$ cat src/rtl/dotseq_pkg.sv
// Shared types and helpers for the dot-product sequencer.
package dotseq_pkg;

  localparam int DOTSEQ_ELEM_BYTES = 3;
  localparam int EW                = DOTSEQ_ELEM_BYTES * 8;
  localparam int PROD_W            = 2 * EW;

  typedef enum logic [2:0] {
    IDLE    = 3'd0,
    FETCH_A = 3'd1,
    FETCH_B = 3'd2,
    ACCUM   = 3'd3,
    DONE    = 3'd4,
    ERR     = 3'd5
  } dotseq_state_e;

  // Lengths are legal when they match and both vectors fit in the RAM
  // (B occupies N..2N-1, so 2N must not exceed the address space).
  function automatic logic len_legal(input logic [63:0] fl,
                                     input logic [63:0] sl,
                                     input int          aw);
    logic [64:0] two_n;
    logic [64:0] lim;
    two_n = {fl, 1'b0};
    lim   = 65'd1 << aw;
    return (fl == sl) && (two_n <= lim);
  endfunction

endpackage

$ cat src/rtl/dot_product_sequencer_if.sv
// Vector RAM read port: sequencer is master, RAM is slave.
interface dot_product_sequencer_if #(
  parameter int ADDR_WIDTH = 17,
  parameter int DATA_WIDTH = 24
);
  logic                  rd_en;
  logic [ADDR_WIDTH-1:0] rd_addr;
  logic [DATA_WIDTH-1:0] rd_data;

  modport master (output rd_en, output rd_addr, input rd_data);
  modport slave  (input rd_en, input rd_addr, output rd_data);
endinterface

$ cat src/rtl/dotseq_mac.sv
// Multiply-accumulate: holds A operand, multiplies by incoming B, accumulates.
// DOTSEQ_SATURATE_EN selects clamp-on-carry with sticky overflow; otherwise wrap.
module dotseq_mac #(
  parameter int EW        = 24,
  parameter int ACC_WIDTH = 64
) (
  input  logic                 clk,
  input  logic                 rst_n,
  input  logic                 clr,
  input  logic                 load_a,
  input  logic                 acc_en,
  input  logic [EW-1:0]        din,
  output logic [ACC_WIDTH-1:0] acc,
  output logic                 overflow
);

  logic [EW-1:0]        a_d, a_q;
  logic [ACC_WIDTH-1:0] acc_d, acc_q;
  logic [2*EW-1:0]      prod;
  logic [ACC_WIDTH-1:0] prod_ext;

  assign prod     = {{EW{1'b0}}, a_q} * {{EW{1'b0}}, din};
  assign prod_ext = ACC_WIDTH'(prod);
  assign acc      = acc_q;

`ifdef DOTSEQ_SATURATE_EN
  logic              ovf_d, ovf_q;
  logic [ACC_WIDTH:0] sum;

  assign sum      = {1'b0, acc_q} + {1'b0, prod_ext};
  assign overflow = ovf_q;

  // Next-state: clear on new op, latch A, accumulate with clamp on carry-out.
  always_comb begin
    a_d   = a_q;
    acc_d = acc_q;
    ovf_d = ovf_q;
    if (clr) begin
      acc_d = '0;
      ovf_d = 1'b0;
    end else begin
      if (load_a) a_d = din;
      if (acc_en) begin
        if (sum[ACC_WIDTH]) begin
          acc_d = '1;
          ovf_d = 1'b1;
        end else begin
          acc_d = sum[ACC_WIDTH-1:0];
        end
      end
    end
  end

  // State registers.
  always_ff @(posedge clk or negedge rst_n) begin
    if (!rst_n) begin
      a_q   <= '0;
      acc_q <= '0;
      ovf_q <= 1'b0;
    end else begin
      a_q   <= a_d;
      acc_q <= acc_d;
      ovf_q <= ovf_d;
    end
  end
`else
  assign overflow = 1'b0;

  // Next-state: clear on new op, latch A, accumulate modulo 2^ACC_WIDTH.
  always_comb begin
    a_d   = a_q;
    acc_d = acc_q;
    if (clr) begin
      acc_d = '0;
    end else begin
      if (load_a) a_d = din;
      if (acc_en) acc_d = acc_q + prod_ext;
    end
  end

  // State registers.
  always_ff @(posedge clk or negedge rst_n) begin
    if (!rst_n) begin
      a_q   <= '0;
      acc_q <= '0;
    end else begin
      a_q   <= a_d;
      acc_q <= acc_d;
    end
  end
`endif

endmodule

$ cat src/rtl/dot_product_sequencer.sv
// Dot-product sequencer: walks the shared vector RAM (A at i, B at N+i),
// feeding the MAC three cycles per element. All outputs are registered.
// Optional saturation: define DOTSEQ_SATURATE_EN.
module dot_product_sequencer
  import dotseq_pkg::*;
#(
  parameter int ELEMENT_WIDTH = DOTSEQ_ELEM_BYTES,
  parameter int ADDR_WIDTH    = 17,
  parameter int ACC_WIDTH     = 64,
  localparam int EWL          = ELEMENT_WIDTH * 8
) (
  input  logic                     clk,
  input  logic                     reset,
  input  logic                     start,
  input  logic [EWL-1:0]           first_len,
  input  logic [EWL-1:0]           second_len,
  dot_product_sequencer_if.master  ram,
  output logic                     busy,
  output logic [ACC_WIDTH-1:0]     result,
  output logic                     result_valid,
  output logic                     error,
  output logic                     overflow
);

  dotseq_state_e         state_d, state_q;
  logic [EWL-1:0]        idx_d, idx_q;
  logic [EWL-1:0]        n_d, n_q;
  logic                  rd_en_d, rd_en_q;
  logic [ADDR_WIDTH-1:0] rd_addr_d, rd_addr_q;
  logic                  busy_d, busy_q;
  logic                  rv_d, rv_q;
  logic                  err_d, err_q;
  logic                  clr, load_a, acc_en;

  assign ram.rd_en    = rd_en_q;
  assign ram.rd_addr  = rd_addr_q;
  assign busy         = busy_q;
  assign result_valid = rv_q;
  assign error        = err_q;

  // Next-state and registered-output decode; outputs follow the next state
  // so each strobe lines up with the state it belongs to.
  always_comb begin
    state_d = state_q;
    idx_d   = idx_q;
    n_d     = n_q;
    clr     = 1'b0;
    load_a  = 1'b0;
    acc_en  = 1'b0;
    case (state_q)
      IDLE: begin
        if (start) begin
          n_d   = first_len;
          idx_d = '0;
          clr   = 1'b1;
          if (!len_legal(64'(first_len), 64'(second_len), ADDR_WIDTH))
            state_d = ERR;
          else if (first_len == '0)
            state_d = DONE;
          else
            state_d = FETCH_A;
        end
      end
      FETCH_A: state_d = FETCH_B;
      FETCH_B: begin
        load_a  = 1'b1;
        state_d = ACCUM;
      end
      ACCUM: begin
        acc_en = 1'b1;
        idx_d  = idx_q + 1'b1;
        if (({1'b0, idx_q} + 1'b1) < {1'b0, n_q})
          state_d = FETCH_A;
        else
          state_d = DONE;
      end
      DONE:    state_d = IDLE;
      ERR:     state_d = IDLE;
      default: state_d = IDLE;
    endcase

    rd_en_d   = (state_d == FETCH_A) || (state_d == FETCH_B);
    rd_addr_d = rd_addr_q;
    if (state_d == FETCH_A)
      rd_addr_d = ADDR_WIDTH'(idx_d);
    else if (state_d == FETCH_B)
      rd_addr_d = ADDR_WIDTH'({1'b0, n_d} + {1'b0, idx_d});
    busy_d = (state_d != IDLE);
    rv_d   = (state_d == DONE);
    err_d  = (state_d == ERR);
  end

  // FSM, index and output registers.
  always_ff @(posedge clk or negedge reset) begin
    if (!reset) begin
      state_q   <= IDLE;
      idx_q     <= '0;
      n_q       <= '0;
      rd_en_q   <= 1'b0;
      rd_addr_q <= '0;
      busy_q    <= 1'b0;
      rv_q      <= 1'b0;
      err_q     <= 1'b0;
    end else begin
      state_q   <= state_d;
      idx_q     <= idx_d;
      n_q       <= n_d;
      rd_en_q   <= rd_en_d;
      rd_addr_q <= rd_addr_d;
      busy_q    <= busy_d;
      rv_q      <= rv_d;
      err_q     <= err_d;
    end
  end

  dotseq_mac #(.EW(EWL), .ACC_WIDTH(ACC_WIDTH)) u_mac (
    .clk      (clk),
    .rst_n    (reset),
    .clr      (clr),
    .load_a   (load_a),
    .acc_en   (acc_en),
    .din      (ram.rd_data),
    .acc      (result),
    .overflow (overflow)
  );

endmodule

$ cat src/flat_wrapper.sv
// flat-port wrapper written by rule: the top's interface ports become plain ports
module dot_product_sequencer_flat import dotseq_pkg::*;
#(
  parameter int ELEMENT_WIDTH = DOTSEQ_ELEM_BYTES,
  parameter int ADDR_WIDTH    = 17,
  parameter int ACC_WIDTH     = 64,
  localparam int EWL          = ELEMENT_WIDTH * 8
)
  (clk, reset, start, first_len, second_len, busy, result, result_valid, error, overflow, ram_rd_en, ram_rd_addr, ram_rd_data);
  dot_product_sequencer_if #(.ADDR_WIDTH(ADDR_WIDTH), .DATA_WIDTH(EW)) ram_i ();
  input  logic clk;
  input  logic reset;
  input  logic start;
  input  logic [EWL-1:0] first_len;
  input  logic [EWL-1:0] second_len;
  output logic busy;
  output logic [ACC_WIDTH-1:0] result;
  output logic result_valid;
  output logic error;
  output logic overflow;
  output wire logic [$bits(ram_i.rd_en)-1:0] ram_rd_en;
  output wire logic [$bits(ram_i.rd_addr)-1:0] ram_rd_addr;
  input wire logic [$bits(ram_i.rd_data)-1:0] ram_rd_data;
  assign ram_rd_en = ram_i.rd_en;
  assign ram_rd_addr = ram_i.rd_addr;
  assign ram_i.rd_data = ram_rd_data;
  dot_product_sequencer #(.ELEMENT_WIDTH(ELEMENT_WIDTH), .ADDR_WIDTH(ADDR_WIDTH), .ACC_WIDTH(ACC_WIDTH)) u_core (.clk(clk), .reset(reset), .start(start), .first_len(first_len), .second_len(second_len), .ram(ram_i), .busy(busy), .result(result), .result_valid(result_valid), .error(error), .overflow(overflow));
endmodule
$ cat config.mk
export PLATFORM = ihp-sg13g2
export DESIGN_NAME = dot_product_sequencer_flat
export DESIGN_NICKNAME = d
export VERILOG_FILES = /design/src/rtl/dotseq_pkg.sv /design/src/rtl/dot_product_sequencer_if.sv /design/src/rtl/dotseq_mac.sv /design/src/rtl/dot_product_sequencer.sv /design/src/flat_wrapper.sv
export SDC_FILE = /design/constraint.sdc
export NUM_CORES = 2
export LEC_CHECK = 0
export BUFFER_PORTS_ARGS = -buffer_cell sg13g2_buf_2
export CAP_MARGIN = 30
export CORE_MARGIN = 20
export CORE_UTILIZATION = 29
export DETAILED_ROUTE_END_ITERATION = 10
export SLEW_MARGIN = 20
export SYNTH_ARGS = -nofsm -noshare
export SYNTH_HDL_FRONTEND = slang
export SYNTH_SLANG_ARGS = --single-unit
export TNS_END_PERCENT = 50
$ cat constraint.sdc
create_clock -name clk -period 7.6 [get_ports clk]
set_input_delay 1.14 -clock clk [delete_from_list [all_inputs] [get_ports clk]]
set_output_delay 1.14 -clock clk [all_outputs]
set_load 0.01 [all_outputs]
# == Word level (Yosys, flattened, before mapping) ==
# Cells that the tools add are included.
# word_totals
register_bits,160
latchBits,0
ram_bits,0
rom_bits,0
in_bits,75
output_inout_bits,86
word_cells,51
memories,0
# op_classes
add_sub_neg,4
n_mul,1
div,0
order_cmp,2
eq_ne,8
shift,0
mux,17
n_bitwise,1
n_reduce_logical,8
# op_table
op,count
$mux W64,2
$mux W24,3
$add A64 B48 Y64,1
$mul A24 B24 Y48,1
$pmux W24 S2,1
$mux W17,2
$add A24 B1 Y25 const B,1
$le A25 B18 Y1 const B,1
$lt A25 B24 Y1,1
$add A24 B1 Y24 const B,1
$eq A24 B24 Y1,1
$logic_not A24 Y1,1
$add A17 B17 Y17,1
$mux W3,4
$pmux W3 S4,1
$eq A3 B2 Y1 const B,3
$eq A3 B1 Y1 const B,2
$eq A3 B3 Y1 const B,2
$mux W1,4
$reduce_bool A2 Y1,2
$logic_not A3 Y1,1
$reduce_bool A3 Y1,1
$reduce_and A2 Y1,1
$logic_and A1 B1 Y1,1
2 further kinds,2

# == Longest topological paths before layout ==
# logic_depth
depth_word,8
mapped_depth,40
mapped_depth_nobuf,28

# == Hierarchy ==
# Synthesis repeated with hierarchy kept, for this count alone.
# unflattened
hier_cells,6420
hier_area_um2,73363.0
# by_module_without_submodules
mod,instances,cells_per_inst,area_each_um2,seq_area_each_um2
dotseq_mac,1,5649,63083.6,4311.0
dot_product_sequencer,1,771,10279.4,3527.2

# == Least setup slack after synthesis ==
# No wires, ideal clock.
# synth_path
path_type,input to register
from,in ram_rd_data[5]
to,"reg u_core.u_mac.acc_q[63], in the netlist u_core.u_mac.acc[63]"
setup_time_ns,0.124
t_arrival_ns,5.278
required_time_ns,7.476
setup_slack_ns,2.198
path_stages,37
path_buffers,9
cell_sequence,buf_8 buf_8 buf_8 buf_8 buf_8 nand2_1 xnor2_1 xnor2_1 xor2_1 xnor2_1 xnor2_1 xnor2_1 xnor2_1 xnor2_1 mux2_1 buf_2 a21oi_2 xnor2_1 xor2_1 xor2_1 and2_1 nand4_1 nor2_1 o21ai_1 a21oi_2 nor2_2 o21ai_1 buf_8 a22oi_1 a22oi_1 a221oi_1 buf_4 or4_1 buf_8 nor4_2 xnor2_1 nor2_1
# synth_via
elab_chain_cells,4
# synth_lines
item,line_no,source
start: declaration,flat_wrapper.sv:23,input wire logic [$bits(ram_i.rd_data)-1:0] ram_rd_data;
$mul A24 B24 Y48,dotseq_mac.sv:22,"assign prod = {{EW{1'b0}}, a_q} * {{EW{1'b0}}, din};"
$add A64 B48 Y64,dotseq_mac.sv:77,if (acc_en) acc_d = acc_q + prod_ext;
$mux W64,dotseq_mac.sv:77,
$mux W64,dotseq_mac.sv:73,if (clr) begin
end signal: assignment,dotseq_mac.sv:85,acc_q <= '0;
end signal: assignment,dotseq_mac.sv:88,acc_q <= acc_d;
end: declaration,dotseq_mac.sv:18,"logic [ACC_WIDTH-1:0] acc_d, acc_q;"
# Every way passes these cells. The select of a mux whose other input is x is not followed.
# A chain may end at the register's enable or synchronous reset.

# == Worst setup path in the final report ==
# layout_path
from,in ram_rd_data[4]
to,"reg u_core.u_mac.acc_q[63], in the netlist u_core.u_mac.acc[63]"
# The elaborated chain is that of the path after synthesis.

==> results.sh <==
export IMPL_outcome="complete, but fails checks"
export IMPL_violations="max-fanout violations"
export IMPL_postCtsSetupBuffers=0
export IMPL_r2r_setup_slack_ps=1310
export IMPL_drc=0
export IMPL_syn_inst=6185
export IMPL_ioPinCount=161
export IMPL_hold_path_end="u_core.u_mac.acc[3]$_DFFE_PN0P_"
export IMPL_path_depth=34
export IMPL_io_buffers=159
export IMPL_top_usage_layer="Metal2"
export IMPL_first_pass_iters=5
export IMPL_final_setup_viol_count=0
export IMPL_grt_overflow_total=0
export IMPL_layout_common_cells="nand2_1 (1034), xnor2_1 (814), o21ai_1 (675)"
export IMPL_setup_tns_ps=0
export IMPL_cp_max_fo=8
export IMPL_crit_buf_inv=6
export IMPL_wirelength_um=162000
export IMPL_initialDrtViolationCount=2271
export IMPL_clkTransAtPathRegs_ps=30
export IMPL_synthSimpleGateAreaFrac_pct=30.8
export IMPL_drive_above_1_share_pct=3.82
export IMPL_crit_top_cell="xnor2_1"
export IMPL_end_kind="register"
export IMPL_final_common_cell="nand2_1"
export IMPL_htree_levels=5
export IMPL_cts_inserted_buffers=49
export IMPL_timing_hold_ws_ps=304
export IMPL_clk_latency_ps=330
export IMPL_max_freq_mhz=147
export IMPL_synth_compound_area_share_pct=20.1
export IMPL_syn_cell_area_mm2=0.0700
export IMPL_worst_slew_pin_slew_ps=483
export IMPL_hold_depth=2
export IMPL_ys_flop_type="dfrbpq_1"
export IMPL_hold_viol=0
export IMPL_cp_start_kind="input pin"
export IMPL_syn_nets=6260
export IMPL_areaGrowthSynthToFinish_pct=-1.39
export IMPL_vias_per_cell=6.52
export IMPL_grt_antenna_before_repair=2
export IMPL_nets=6179
export IMPL_hp_class="reg2reg"
export IMPL_cts_tree="done"
export IMPL_min_from="u_core.u_mac.acc[3]$_DFFE_PN0P_"
export IMPL_slew_headroom_pct=80.7
export IMPL_fin_crit_ps=6810
export IMPL_syn_avg_cell_area_um2=11.3
export IMPL_drv_fanout=1
export IMPL_required_ps=7800
export IMPL_yosysUniqueCellTypes=37
export IMPL_synth_xor_area_share_pct=23.9
export IMPL_rsz0062_at_grt="false"
export IMPL_wl_per_cell_um=26.6
export IMPL_synth_comb_area_leader="simple AND/OR/NAND/NOR gates"
export IMPL_synth_seq_cells=160
export IMPL_die_w_um=531
export IMPL_postCtsHoldBufs=0
export IMPL_grt_pass1_wl_um=249000
export IMPL_use_metal2_pct=17.1
export IMPL_fin_area_mm2=0.0690
export IMPL_ys_seq_area_share_pct=11.2
export IMPL_cts_max_path_buffers=3
export IMPL_cts_resized=0
export IMPL_rr_worst_depth=34
export IMPL_gp_congestion=0.520
export IMPL_core_area_mm2=0.239
export IMPL_skew_ps=37.7
export IMPL_period_share_pct=89.7
export IMPL_critPathMaxStageDelay_ps=290
export IMPL_slew_viol_final=0
export IMPL_postLayoutCoreUtil_pct=28.8
export IMPL_grt_usage_pct=7.23
export IMPL_dieHeight_um=531
export IMPL_worst_r2r_endpoint="u_core.u_mac.acc[58]$_DFFE_PN0P_"
export IMPL_use_metal4_pct=0.0687
export IMPL_critical_path_top_delay_family="compound AO/OA/AOI/OAI gates"
export IMPL_crit_path_top_delay_cell="xnor2_1"
export IMPL_grt_max_degree=17
export IMPL_dp_hpwl_um=136000
export IMPL_muxShareOfSynthArea_pct=2.23
export IMPL_cp_arrival_ps=7020
export IMPL_die_area_mm2=0.282
export IMPL_cap_violations=0
export IMPL_tap_cells=0
export IMPL_synth_warnings=1
export IMPL_rr_startpoint="u_core.u_mac.a_q[2]$_DFFE_PN0P_"
export IMPL_drtAntennaViolNets=0
export IMPL_initial_utilization_pct=29.2
export IMPL_clkSinkCount=160
export IMPL_root_buffer="buf_16"
export IMPL_via_count=39758
export IMPL_globalRoutemetal3Util_pct=12.2
export IMPL_n_antenna_cell=0
export IMPL_dpl_cell_area_mm2=0.0668
export IMPL_grt_pass1_vias=37452
export IMPL_row_count=129
export IMPL_crit_type="in2reg"
## sequential cells by signal, summed over array words and instances, names as in the netlist
register	count
u_core.ram.rd_en	1
u_core.result_valid	1
u_core.n_q	24
u_core.idx_q	24
u_core.u_mac.acc	64
u_core.state_q	3
u_core.u_mac.a_q	24
u_core.error	1
u_core.ram.rd_addr	17
u_core.busy	1
## synthesized netlist by cell type (all sizes together) (136+ instances only)
master / instances / area, um^2
or2: 158 / 1430
nand4: 157 / 1710
o21ai: 675 / 6120
xor2: 339 / 4920
nand2b: 136 / 1230
dfrbpq: 160 / 7840
a21o: 161 / 2040
and2: 205 / 1860
xnor2: 814 / 11800
a21oi: 358 / 3300
nand3: 150 / 1360
buf: 670 / 7390
a22oi: 162 / 1760
nor2: 366 / 2660
nand2: 1039 / 7560
inv: 155 / 849
## worst register-to-register path: cells and delay by family, from the launching register on
kind,cells,stage delay (ps)
AO/OA/AOI/OAI,9,1770
XOR/XNOR,8,1350
buffers and inverters,7,1310
flip-flops,1,230
AND/OR/NAND/NOR,10,1530
## per-layer routing
layer | wire length, um | share of wire, % | vias to the layer above
Metal3 | 74200 | 46 | 1204
Metal1 | - | - | 20397
Metal4 | 7490 | 4.6 | 21
Metal5 | 151 | 0.093 | -
Metal2 | 80200 | 49 | 18136
## how the worst max path moves through the flow
stage,start,end,slack [ps]
finish,ram_rd_data[4],u_core.u_mac.acc[63]$_DFFE_PN0P_,790
global route,ram_rd_data[4],u_core.u_mac.acc[63]$_DFFE_PN0P_,320
CTS,ram_rd_data[8],u_core.u_mac.acc[58]$_DFFE_PN0P_,870
detailed placement,ram_rd_data[8],u_core.u_mac.acc[63]$_DFFE_PN0P_,460
global placement,ram_rd_data[8],u_core.u_mac.acc[63]$_DFFE_PN0P_,520
floorplan,ram_rd_data[5],u_core.u_mac.acc[63]$_DFFE_PN0P_,2200
## kinds of logic (layout without fill, tap and decap cells)
logic type / count (synthesis) / after routing
other: 1 / 1
AOI/OAI and AO/OA: 1414 / 1414
muxes: 86 / 86
and+or+nand+nor: 2546 / 2546
buffers and inverters: 825 / 742
DFF: 160 / 160
xor gates and xnor gates: 1153 / 1153
## cell type report
class / count / area (um^2)
fill: 16588 / 170000
multi-input combinational: 5199 / 53900
sequential: 160 / 7840
timing repair buffer: 538 / 4200
clock buffer: 49 / 2220
inverter: 155 / 849
tie: 1 / 7.26
## through the flow
stage | std cells | setup WS, ps
floorplan | 6185 | 2200
global placement | 6053 | 515
detailed placement | 6053 | 457
CTS | 6102 | 866
global route | 6102 | 322
finish | 6102 | 786
Power is not shown: default switching activity piles up to over one toggle a cycle in this logic, so the estimate is an artifact.
